<file path="config.mk">
export PLATFORM = ihp-sg13g2
export DESIGN_NAME = instruction_fetch_decode
export DESIGN_NICKNAME = d
export VERILOG_FILES = /design/src/rtl/instruction_fetch_decode.sv
export SDC_FILE = /design/constraint.sdc
export NUM_CORES = 1
export LEC_CHECK = 0
export ABC_AREA = 1
export ABC_CLOCK_PERIOD_IN_PS = 6200
export BUFFER_PORTS_ARGS = -buffer_cell sg13g2_buf_2
export CELL_PAD_IN_SITES_DETAIL_PLACEMENT = 1
export CELL_PAD_IN_SITES_GLOBAL_PLACEMENT = 2
export CORE_ASPECT_RATIO = 0.8
export CORE_MARGIN = 18
export CORE_UTILIZATION = 35
export DETAILED_ROUTE_END_ITERATION = 7
export GPL_TIMING_DRIVEN = 0
export PLACE_DENSITY = 0.92
export SLEW_MARGIN = 20
export SYNTH_ARGS = -nofsm -noshare
export SYNTH_HDL_FRONTEND = slang
export SYNTH_SLANG_ARGS = --single-unit
</file>
<file path="constraint.sdc">
create_clock -name clk -period 6.2 [get_ports clk]
set_input_delay 1.24 -clock clk [delete_from_list [all_inputs] [get_ports clk]]
set_output_delay 1.24 -clock clk [all_outputs]
set_load 0.01 [all_outputs]
</file>
<file path="src/rtl/instruction_fetch_decode.sv">
// Single-outstanding instruction fetch with a one-entry decoded holding stage.
// Fetches from fetch_pc, holds the decoded word until consumed, then redirects or halts.
module instruction_fetch_decode #(
  parameter logic [31:0] RESET_PC = 32'h0000_0000
) (
  input  logic        clk,
  input  logic        rst_n,
  output logic        imem_req_valid,
  input  logic        imem_req_ready,
  output logic [31:0] imem_addr,
  input  logic        imem_rsp_valid,
  input  logic [31:0] imem_rsp_data,
  input  logic        stall,
  input  logic [1:0]  next_pc_selector,
  input  logic        branch_taken,
  input  logic [31:0] target_address,
  output logic        instruction_valid,
  output logic [31:0] instruction,
  output logic [31:0] pc,
  output logic        r_type,
  output logic        i_type_lw,
  output logic        i_type_addi,
  output logic        i_type_jalr,
  output logic        s_type,
  output logic        sb_type,
  output logic        u_type_auipc,
  output logic        u_type_lui,
  output logic        uj_type,
  output logic [2:0]  func_3,
  output logic        func_7_bit_6,
  output logic        illegal_instruction,
  output logic        fetch_misaligned,
  output logic [1:0]  dbg_state
);

  // Handshakes: a request transfers on a rising edge where imem_req_valid and
  // imem_req_ready are both high; a response is taken on any edge with
  // imem_rsp_valid high while waiting (never backpressured); the held
  // instruction is consumed on an edge where instruction_valid=1 and stall=0.
  typedef enum logic [1:0] {S_REQ, S_WAIT, S_HOLD, S_HALT} state_t;

  state_t      state_q, state_d;
  logic [31:0] fetch_pc_q, fetch_pc_d;
  logic [31:0] pc_q, pc_d;
  logic [31:0] instr_q, instr_d;
  logic [8:0]  cls_q, cls_d;
  logic [2:0]  f3_q, f3_d;
  logic        f7_q, f7_d;
  logic        ill_q, ill_d;
  logic        mis_q, mis_d;

  logic [8:0]  cls_dec;
  logic        f7_dec;
  logic [31:0] pc_plus4;
  logic [31:0] next_pc;

  // Decode straight off the response bus so it is registered together with the word.
  always_comb begin
    cls_dec = '0;
    case (imem_rsp_data[6:0])
      7'b0110011: cls_dec[8] = 1'b1;
      7'b0000011: cls_dec[7] = 1'b1;
      7'b0010011: cls_dec[6] = 1'b1;
      7'b1100111: cls_dec[5] = 1'b1;
      7'b0100011: cls_dec[4] = 1'b1;
      7'b1100011: cls_dec[3] = 1'b1;
      7'b0010111: cls_dec[2] = 1'b1;
      7'b0110111: cls_dec[1] = 1'b1;
      7'b1101111: cls_dec[0] = 1'b1;
      default:    cls_dec    = '0;
    endcase
    f7_dec = imem_rsp_data[30] &
             (cls_dec[8] | (cls_dec[6] & (imem_rsp_data[14:12] == 3'b101)));
  end

  always_comb begin
    pc_plus4 = pc_q + 32'd4;
    case (next_pc_selector)
      2'b00:   next_pc = pc_plus4;
      2'b01:   next_pc = {target_address[31:1], 1'b0};
      2'b10:   next_pc = branch_taken ? target_address : pc_plus4;
      default: next_pc = target_address;
    endcase
  end

  always_comb begin
    state_d        = state_q;
    fetch_pc_d     = fetch_pc_q;
    pc_d           = pc_q;
    instr_d        = instr_q;
    cls_d          = cls_q;
    f3_d           = f3_q;
    f7_d           = f7_q;
    ill_d          = ill_q;
    mis_d          = mis_q;
    imem_req_valid    = 1'b0;
    instruction_valid = 1'b0;
    case (state_q)
      S_REQ: begin
        imem_req_valid = 1'b1;
        if (imem_req_ready) state_d = S_WAIT;
      end
      S_WAIT: begin
        if (imem_rsp_valid) begin
          instr_d = imem_rsp_data;
          pc_d    = fetch_pc_q;
          cls_d   = cls_dec;
          f3_d    = imem_rsp_data[14:12];
          f7_d    = f7_dec;
          ill_d   = (cls_dec == 9'd0);
          state_d = S_HOLD;
        end
      end
      S_HOLD: begin
        instruction_valid = 1'b1;
        if (!stall) begin
          fetch_pc_d = next_pc;
          mis_d      = next_pc[1];
          state_d    = (ill_q || next_pc[1]) ? S_HALT : S_REQ;
        end
      end
      default: state_d = S_HALT;
    endcase
  end

  always_ff @(posedge clk or negedge rst_n) begin
    if (!rst_n) begin
      state_q    <= S_REQ;
      fetch_pc_q <= RESET_PC;
      pc_q       <= '0;
      instr_q    <= '0;
      cls_q      <= '0;
      f3_q       <= '0;
      f7_q       <= 1'b0;
      ill_q      <= 1'b0;
      mis_q      <= 1'b0;
    end else begin
      state_q    <= state_d;
      fetch_pc_q <= fetch_pc_d;
      pc_q       <= pc_d;
      instr_q    <= instr_d;
      cls_q      <= cls_d;
      f3_q       <= f3_d;
      f7_q       <= f7_d;
      ill_q      <= ill_d;
      mis_q      <= mis_d;
    end
  end

  assign imem_addr           = fetch_pc_q;
  assign instruction         = instr_q;
  assign pc                  = pc_q;
  assign {r_type, i_type_lw, i_type_addi, i_type_jalr, s_type,
          sb_type, u_type_auipc, u_type_lui, uj_type} = cls_q;
  assign func_3              = f3_q;
  assign func_7_bit_6        = f7_q;
  assign illegal_instruction = ill_q;
  assign fetch_misaligned    = mis_q;
  assign dbg_state           = state_q;

endmodule

</file>
======== Word-level counts from Yosys, hierarchy flattened ========
Cells that the tools add are included.
word-level totals
  output and inout port bits .............. 115
  flip-flop bits (word level) ............. 113
  input port bits ......................... 72
  logic and storage cells ................. 56
operators by class
  mux-type cells .......................... 18
  bitwise gates (word level) .............. 4
  add/sub/neg operators ................... 1
  reduce and logical (&&, ||, !) cells .... 7
  eq/ne operators ......................... 17
operators by type and width
  cell                     number
  $pmux W32 S3             1
  $add A32 B3 Y32 const B  1
  $mux W32                 1
  $eq A7 B6 Y1 const B     3
  $eq A7 B7 Y1 const B     3
  $eq A7 B5 Y1 const B     2
  $mux W1                  11
  $logic_not A9 Y1         1
  $mux W2                  4
  $eq A7 B2 Y1 const B     1
  $ne A2 B2 Y1 const B     3
  $pmux W2 S3              1
  $eq A2 B1 Y1 const B     2
  $eq A2 B2 Y1 const B     2
  $logic_not A2 Y1         2
  $reduce_and A2 Y1        2
  $eq A3 B3 Y1 const B     1
  $reduce_and A3 Y1        1
  $and A1 B1 Y1            2
  $logic_or A1 B1 Y1       1
  $not A1 Y1               1
  $or A1 B1 Y1             1

======== Logic depth before layout (Yosys ltp) ========
Gate-level depths: netlist (run 1).
  depth in word-level cells ............... 7
  mapped depth ............................ 14
  depth with buffers taken out ............ 13

======== Least setup slack after synthesis (run 1) ========
Ideal clock, no wire load.
  path kind ............................... input to register
  from .................................... input imem_rsp_valid
  to ...................................... register cls_q[3]
  data arrival time ....................... 1941 ps
  required time ........................... 6074 ps
  cell stages on the path ................. 6
  library setup time ...................... 126 ps
  buffers on the path ..................... 3
  setup slack ............................. 4132 ps
  path through ............................ inv_1 -> nor2_1 -> buf_1 -> buf_1 -> buf_1 -> a21oi_1
between the ends
  longest elaborated chain between the ends .. 1
RTL lines
  item                                line  source
  start, declared                     11    input logic imem_rsp_valid,
  $reduce_and A2 Y1 (no source line)  -
  end signal, assigned                142   cls_q <= cls_d;
  end, declared                       46    logic [8:0] cls_q, cls_d;
Every way passes these cells.
A chain may end at the register's enable or synchronous reset.

======== Worst setup path after layout (run 1) ========
  from .................................... register pc_q[3] (netlist: pc[3])
  to ...................................... register fetch_pc_q[31] (netlist: imem_addr[31])
between the ends
  longest elaborated chain between the ends .. 3
RTL lines
  item                    line  source
  start, declared         44    logic [31:0] pc_q, pc_d;
  start signal, assigned  140   pc_q <= pc_d;
  $add A32 B3 Y32 (*)     77    pc_plus4 = pc_q + 32'd4;
  $mux W32                81    2'b10: next_pc = branch_taken ? target_address : pc_plus4;
  $pmux W32 S3 (*)        78    case (next_pc_selector)
  end signal, assigned    139   fetch_pc_q <= fetch_pc_d;
  end, declared           43    logic [31:0] fetch_pc_q, fetch_pc_d;
Every way passes the cells marked *; elsewhere a longest branch is shown, timed or not.

==> results of run 1 <==
## registers in the layout, summed over array words and instances (netlist names)
signal               flops
cls_q                    9
dbg_state                2
func_7_bit_6             1
illegal_instruction      1
imem_addr               32
instruction             32
pc                      32
## per-stage QoR
step	setup slack, ps	utilization [%]	instances	hold slack, ps	cell area [um2]
after floorplan	4130	-	520	294	9060
after global placement	3350	42.8	706	282	10700
after detailed placement	3250	44.1	749	289	11100
after CTS	3470	47.1	769	295	11800
after global routing	3150	47.1	769	280	11800
final	3500	47.1	769	295	11800
## metal layers
metal	track usage (%)	up-vias	part of all wire [%]
Metal4	0.127	0	1.2
Metal2	22.1	2219	53
Metal5	0	-	0
Metal3	15.2	42	46
Metal1	-	2317	-
## kinds of logic (layout without fill, tap and decap cells)
family / count (synthesis) / count (layout) / synth area share, %
AO/OA/AOI/OAI: 135 / 135 / 14.1
flip-flops: 109 / 109 / 58.9
AND/OR/NAND/NOR: 142 / 142 / 13.0
buffers and inverters: 93 / 342 / 6.29
multiplexers: 29 / 29 / 5.81
XOR/XNOR: 12 / 12 / 1.92
## layout make-up
cell class	count	area share, %
Sequential cell	109	45.2
Multi-Input combinational cell	318	26.6
Timing Repair Buffer	229	16.9
Clock buffer	17	6.34
Inverter	64	2.95
Buffer	29	1.87
Clock inverter	3	0.138
## worst max-delay path, stage by stage (launching register included)
cell and delay, ps:
dfrbpq_1 240, nand3_1 190, nor3_2 190, nand4_1 320
nor3_2 240, nand4_1 140, buf_4 120, nor3_2 160
nand4_1 320, nor3_2 260, nand3_1 130, nand2_1 60
nand3_1 90, nand2_1 60, nand2_2 50
## power by group through the flow
stage                     sequential, mW  clock (mW)  combinational (mW)
final                               1.54       0.593               0.746
after global routing                1.57       0.622               0.821
after CTS                           1.54       0.601               0.763
after detailed placement            1.55           0               0.758
after global placement              1.54           0               0.722
after floorplan                     1.58           0               0.289
## path summary, 6_finish.rpt
check	start	to
min in group asynchronous	rst_n	pc[0]
min	imem_addr[27]	pc[27]
max	pc[3]	imem_addr[31]
max reg2reg	pc[3]	imem_addr[31]
max in group asynchronous	rst_n	func_7_bit_6
min reg2reg	imem_addr[27]	pc[27]
## synthesized netlist by cell type, drive strengths merged (2+ instances only)
library cell	instances	area (um2)
dfrbpq	109	5340
inv	64	348
o21ai	60	544
nand2	57	417
a21oi	55	499
nor2	35	258
buf	29	221
mux2	29	526
nand3	17	154
nor3	17	183
a22oi	11	119
xnor2	11	160
a21o	9	114
nand4	8	87.1
nor2b	3	27.2
nand2b	2	18.1
## cell usage in the layout (no fill, tap or decap)
cell type / n
o21ai_1: 60
dfrbpq_1: 109
inv_1: 67
xnor2_1: 11
nor3_2: 4
nor3_1: 13
nor2_1: 34
buf_1: 69
a21o_1: 9
buf_16: 16
nor2b_1: 3
nand3_1: 17
buf_8: 1
buf_4: 1
or2_1: 1
a21oi_1: 55
nor4_1: 1
nand2_2: 1
a22oi_1: 11
nand2_1: 56
nand4_1: 8
mux2_1: 29
and2_1: 1
xor2_1: 1
nor2_2: 1
buf_2: 188
nand2b_1: 2
==> out/results.txt, run 1 <==
PostCTS Resize Cnt = 0
Switching share of power = 26.2%
Worst-path fanout max = 5
Vias = 4,578
Routed WL = 27.3 mm
Metal3 WL = 12.4 mm
Share of cells above drive strength 1 = 27.6%
Req. time, crit path = 6380 ps
Clk pwr share = 20.6%
Max Clock Freq = 370 MHz
DP HPWL = 22.6 mm
Final slew viol count = 0
Sequential fraction of design power = 53.5%
Bufs on Longest Clock Path = 2
Crit path arrival time = 2880 ps
Final critical-path share of the clock period = 43.6%
Tap cells = 0
First-pass iteration count of the detailed router = 4
All-Layer GR Usage = 9.16%
Antenna violations before repair = 0
Synth warn = 1
Drt via density = 5.95
Wl on Metal2 = 14.5 mm
Failing checks = fanout limit
Type of origin of the critical path = flip-flop
Worst-Margin Slew = 330 ps
Clk slew on worst S/H paths = 30 ps
Max Cap Viol = 0
Syn Area/Cell = 17.4 um2
Largest net degree at the start of global routing = 17
Skew-Pair Late Insertion Delay = 300 ps
Root buffer cell = buf_8
Outcome = finished with violations
Residual DRC = 0
Hold Path Class = reg -> reg
Power Density = 243 mW/mm2
Vias in the first global route = 5,051
Final min period = 2700 ps
Int Pwr = 2.12 mW
Multi-input combinational cell area = 0.00315 mm2
PnR Total Power = 2.88 mW
Rows = 37
Sequential Area = 0.00534 mm2
Area grow syn2layout = 30.5%
Antenna Cells = 0
Post-synth top flop = dfrbpq_1
Crit path kind = reg -> reg
CTS Buf Count = 17
Core Footprint = 0.0251 mm2
Die Area = 0.0388 mm2
Routed length on Metal4 = 315 um
Maximum VDD drop = 7.06 mV
Crit end category = flip-flop
Seq/Total Area, Yosys = 58.9%
Fin Setup TNS = 0 ps
Comb pwr share = 25.9%
Syn nets = 592
CTS tree = built
1st-iter DRT viols = 230
Synth Register Bits = 109
Initial Utilization = 36.1%
Net count, final = 840
Gate Count Post-Synth = 520
First-pass GRT wire length = 39.1 mm
Final setup violation count = 0
Switch Pwr = 0.754 mW
Reg2reg setup slack = 3500 ps
Routed wire per std cell = 35.5 um
Synthesized area = 0.00906 mm2
Clk sinks = 109
H-tree Lvls = 4
Relative slew slack = 86.8%
Die width = 216 um
RSZ-0062 raised after global routing = false
Fillcell total = 1,741
Worst-case reg-to-reg path depth = 14
Cell variety after synth = 25
Post-CTS Hold Buffers = 0
Port buffer count = 186
I/O pins = 187
GP Congestion = 0.540
Clock Skew = 10.0 ps
Lkg Pwr = 828 nW
Hold Path Depth = 2
Die Y-Extent = 180 um
Max-fanout violation count = 1
Endpoints failing hold = 0
Post-CTS setup buffer count = 0
Post-route ant nets = 0
Gr ovfl total = 0
No activity file was read; power rests on OpenSTA's default activity.
==> run 2, diff against run 1 <==
--- a/config.mk
+++ b/config.mk
@@ -5,17 +5,17 @@
 export SDC_FILE = /design/constraint.sdc
 export NUM_CORES = 1
 export LEC_CHECK = 0
-export ABC_AREA = 1
-export ABC_CLOCK_PERIOD_IN_PS = 6200
+export ABC_AREA = 0
+export ABC_CLOCK_PERIOD_IN_PS = 2200
 export BUFFER_PORTS_ARGS = -buffer_cell sg13g2_buf_2
 export CELL_PAD_IN_SITES_DETAIL_PLACEMENT = 1
 export CELL_PAD_IN_SITES_GLOBAL_PLACEMENT = 2
 export CORE_ASPECT_RATIO = 0.8
 export CORE_MARGIN = 18
-export CORE_UTILIZATION = 35
+export CORE_UTILIZATION = 31
 export DETAILED_ROUTE_END_ITERATION = 7
 export GPL_TIMING_DRIVEN = 0
-export PLACE_DENSITY = 0.92
+export PLACE_DENSITY = 0.83
 export SLEW_MARGIN = 20
 export SYNTH_ARGS = -nofsm -noshare
 export SYNTH_HDL_FRONTEND = slang
==> constraint.sdc (replaced) <==
create_clock -name clk -period 2.2 [get_ports clk]
set_input_delay 0.44 -clock clk [delete_from_list [all_inputs] [get_ports clk]]
set_output_delay 0.44 -clock clk [all_outputs]
set_load 0.01 [all_outputs]
==> run 2 against run 1 <==
Compared with the run above: the run still ends with fanout limit unresolved; clock skew decreased by 4.5 ps; non-clock buffer count up 3; clock-buffer cell count is the same; wire length fell by 1.7%; synthesized cell count fell by 8.3%; sequential share of layout area shrank 1.2 points; combinational power grew to 2.6 times the previous value; critical path type unchanged.
==> out/results.txt, run 2 <==
Final min period = 1720 ps
PostCTS Resize Cnt = 0
Yosys top cell area share = 56.7%
Maximum VDD drop = 11.6 mV
Commonest cells post-synth = 109 x dfrbpq_1, 65 x mux2_1, 52 x nand2_1
Synth top area cells = dfrbpq_1 57%, mux2_1 13%, o21ai_1 4.3%, nand2_1 4.0%, a22oi_1 2.2%
Tap cells = 0
Most common cell in the synthesized netlist = dfrbpq_1
Share of cells above drive strength 1 = 31.0%
Final critical-path share of the clock period = 78.2%
CP max stage cell = buf_1
Syn Area/Cell = 19.7 um2
First-pass iteration count of the detailed router = 4
Crit path arrival time = 1900 ps
Port buffer count = 186
Max Clock Freq = 581 MHz
Multi-input combinational cell area = 0.00362 mm2
Post-route cell area = 0.0122 mm2
Reg2reg setup slack = 480 ps
Routed WL = 26.8 mm
CTS tree = built
Residual DRC = 0
Seq/Total Area, Yosys = 56.7%
Metal4 usage = 0%
Lkg Pwr = 1090 nW
Synth Register Bits = 109
Worst-path fanout max = 8
Core Footprint = 0.0294 mm2
Clk slew on worst S/H paths = 30 ps
Worst-Margin Slew = 321 ps
GR Util Metal3 = 14.4%
CTS Buf Count = 17
Max-fanout violation count = 1
I/O pins = 187
Crit end category = flip-flop
Area grow syn2layout = 29.1%
Syn nets = 549
Cell breakdown of the critical path = buf_4, nand2_1, nor2_1, buf_1, buf_2, buf_1, buf_2, buf_1, mux2_1
Vias in the first global route = 4,903
First-pass GRT wire length = 39.5 mm
Die Area = 0.0443 mm2
Relative slew slack = 87.2%
Rows = 40
Final slew viol count = 0
1st-iter DRT viols = 182
Endpoints failing hold = 0
Drt via density = 6.03
Max Cap Viol = 0
Clk sinks = 109
All-Layer GR Usage = 8.06%
Fillcell total = 2,015
Req. time, crit path = 2380 ps
Synthesized area = 0.00941 mm2
Commonest non-fill, non-tap cell in the layout = buf_2
Gate Count Post-Synth = 477
Routed wire per std cell = 37.1 um
Post-route insts no fill = 723
Commonest non-fill, non-tap cells in the layout = 192 x buf_2, 109 x dfrbpq_1, 65 x mux2_1, 62 x buf_1, 52 x nand2_1
RSZ-0062 raised after global routing = false
GP Congestion = 0.571
Slowest stage delay, CP = 260 ps
Hold Path Class = reg -> reg
H-tree Lvls = 4
GRT Max-Usage Layer = Metal2
Final setup violation count = 0
Outcome = finished with violations
Buf/Inv on CP = 6
Skew-Pair Late Insertion Delay = 300 ps
Initial Utilization = 32.0%
Power Density = 650 mW/mm2
Fin Setup TNS = 0 ps
Clock Skew = 5.51 ps
Post-route ant nets = 0
Type of origin of the critical path = flip-flop
Most used cell along the critical path = buf_1
Synth warn = 1
Post-CTS Hold Buffers = 0
Antenna violations before repair = 0
Failing checks = fanout limit
Largest net degree at the start of global routing = 17
Placed Area = 0.0114 mm2
Post-placement cell count = 703
WHS = 285 ps
Antenna Cells = 0
Net count, final = 794
Post-synth top flop = dfrbpq_1
Worst path top cell family by delay = buffers and inverters
Die width = 231 um
Metal2 usage = 18.2%
Area leader, netlist = dfrbpq_1
Cell variety after synth = 32
Die Y-Extent = 192 um
Vias = 4,361
Sequential Area = 0.00534 mm2
Gr ovfl total = 0
Post-CTS setup buffer count = 0
Root buffer cell = buf_8
Crit path kind = reg -> reg
DP HPWL = 22.0 mm
Bufs on Longest Clock Path = 2
-- run 2: final timing paths --
path,cells after the start,to,start
worst max register to register,9,pc[14],dbg_state[0]
worst max-delay path,9,pc[14],dbg_state[0]
worst min-delay path,2,func_7_bit_6,func_7_bit_6
worst min register to register,2,func_7_bit_6,func_7_bit_6
max in group asynchronous,5,imem_addr[0],rst_n
min in group asynchronous,3,imem_addr[18],rst_n
-- run 2: logic make-up after synthesis --
family / share of synthesized area, %
and+or+nand+nor: 14.2
DFF: 56.7
AOI/OAI and AO/OA: 8.94
muxes: 12.7
buffers and inverters: 4.80
xor gates and xnor gates: 2.62
-- run 2: cell type report --
class	count	share of cell area, %
buffer	35	3.00
clock buffer	17	6.16
clock inverter	3	0.134
inverter	16	0.716
multi-input combinational	317	29.8
sequential	109	43.9
timing repair buffer	226	16.3
-- run 2: worst reg2reg max path, stage by stage (launching register included) --
cell and delay, ps:
dfrbpq_1 190, buf_4 110, nand2_1 90, nor2_1 70, buf_1 150, buf_2 140, buf_1 210, buf_2 170
buf_1 260, mux2_1 220
-- run 2: routing by layer --
layer / part of all wire [%] / wire length, um / vias up
Metal5: 0 / 0 / -
Metal4: 0.33 / 88 / 0
Metal3: 49 / 13300 / 31
Metal2: 50 / 13500 / 2073
Metal1: - / - / 2257
-- run 2: power by group --
part | switching [mW] | internal [mW]
registers | 0.449 | 3.82
clock network | 0.580 | 1.09
logic | 0.943 | 1.02
-- run 2: through the flow --
stage | setup WS (ps) | total power [mW] | utilization [%]
floorplan | 954 | 5.15 | -
global placement | 133 | 6.19 | 37.8
detailed placement | 215 | 6.29 | 38.8
CTS | 397 | 7.99 | 41.4
global route | 216 | 8.28 | 41.4
finish | 479 | 7.90 | 41.4
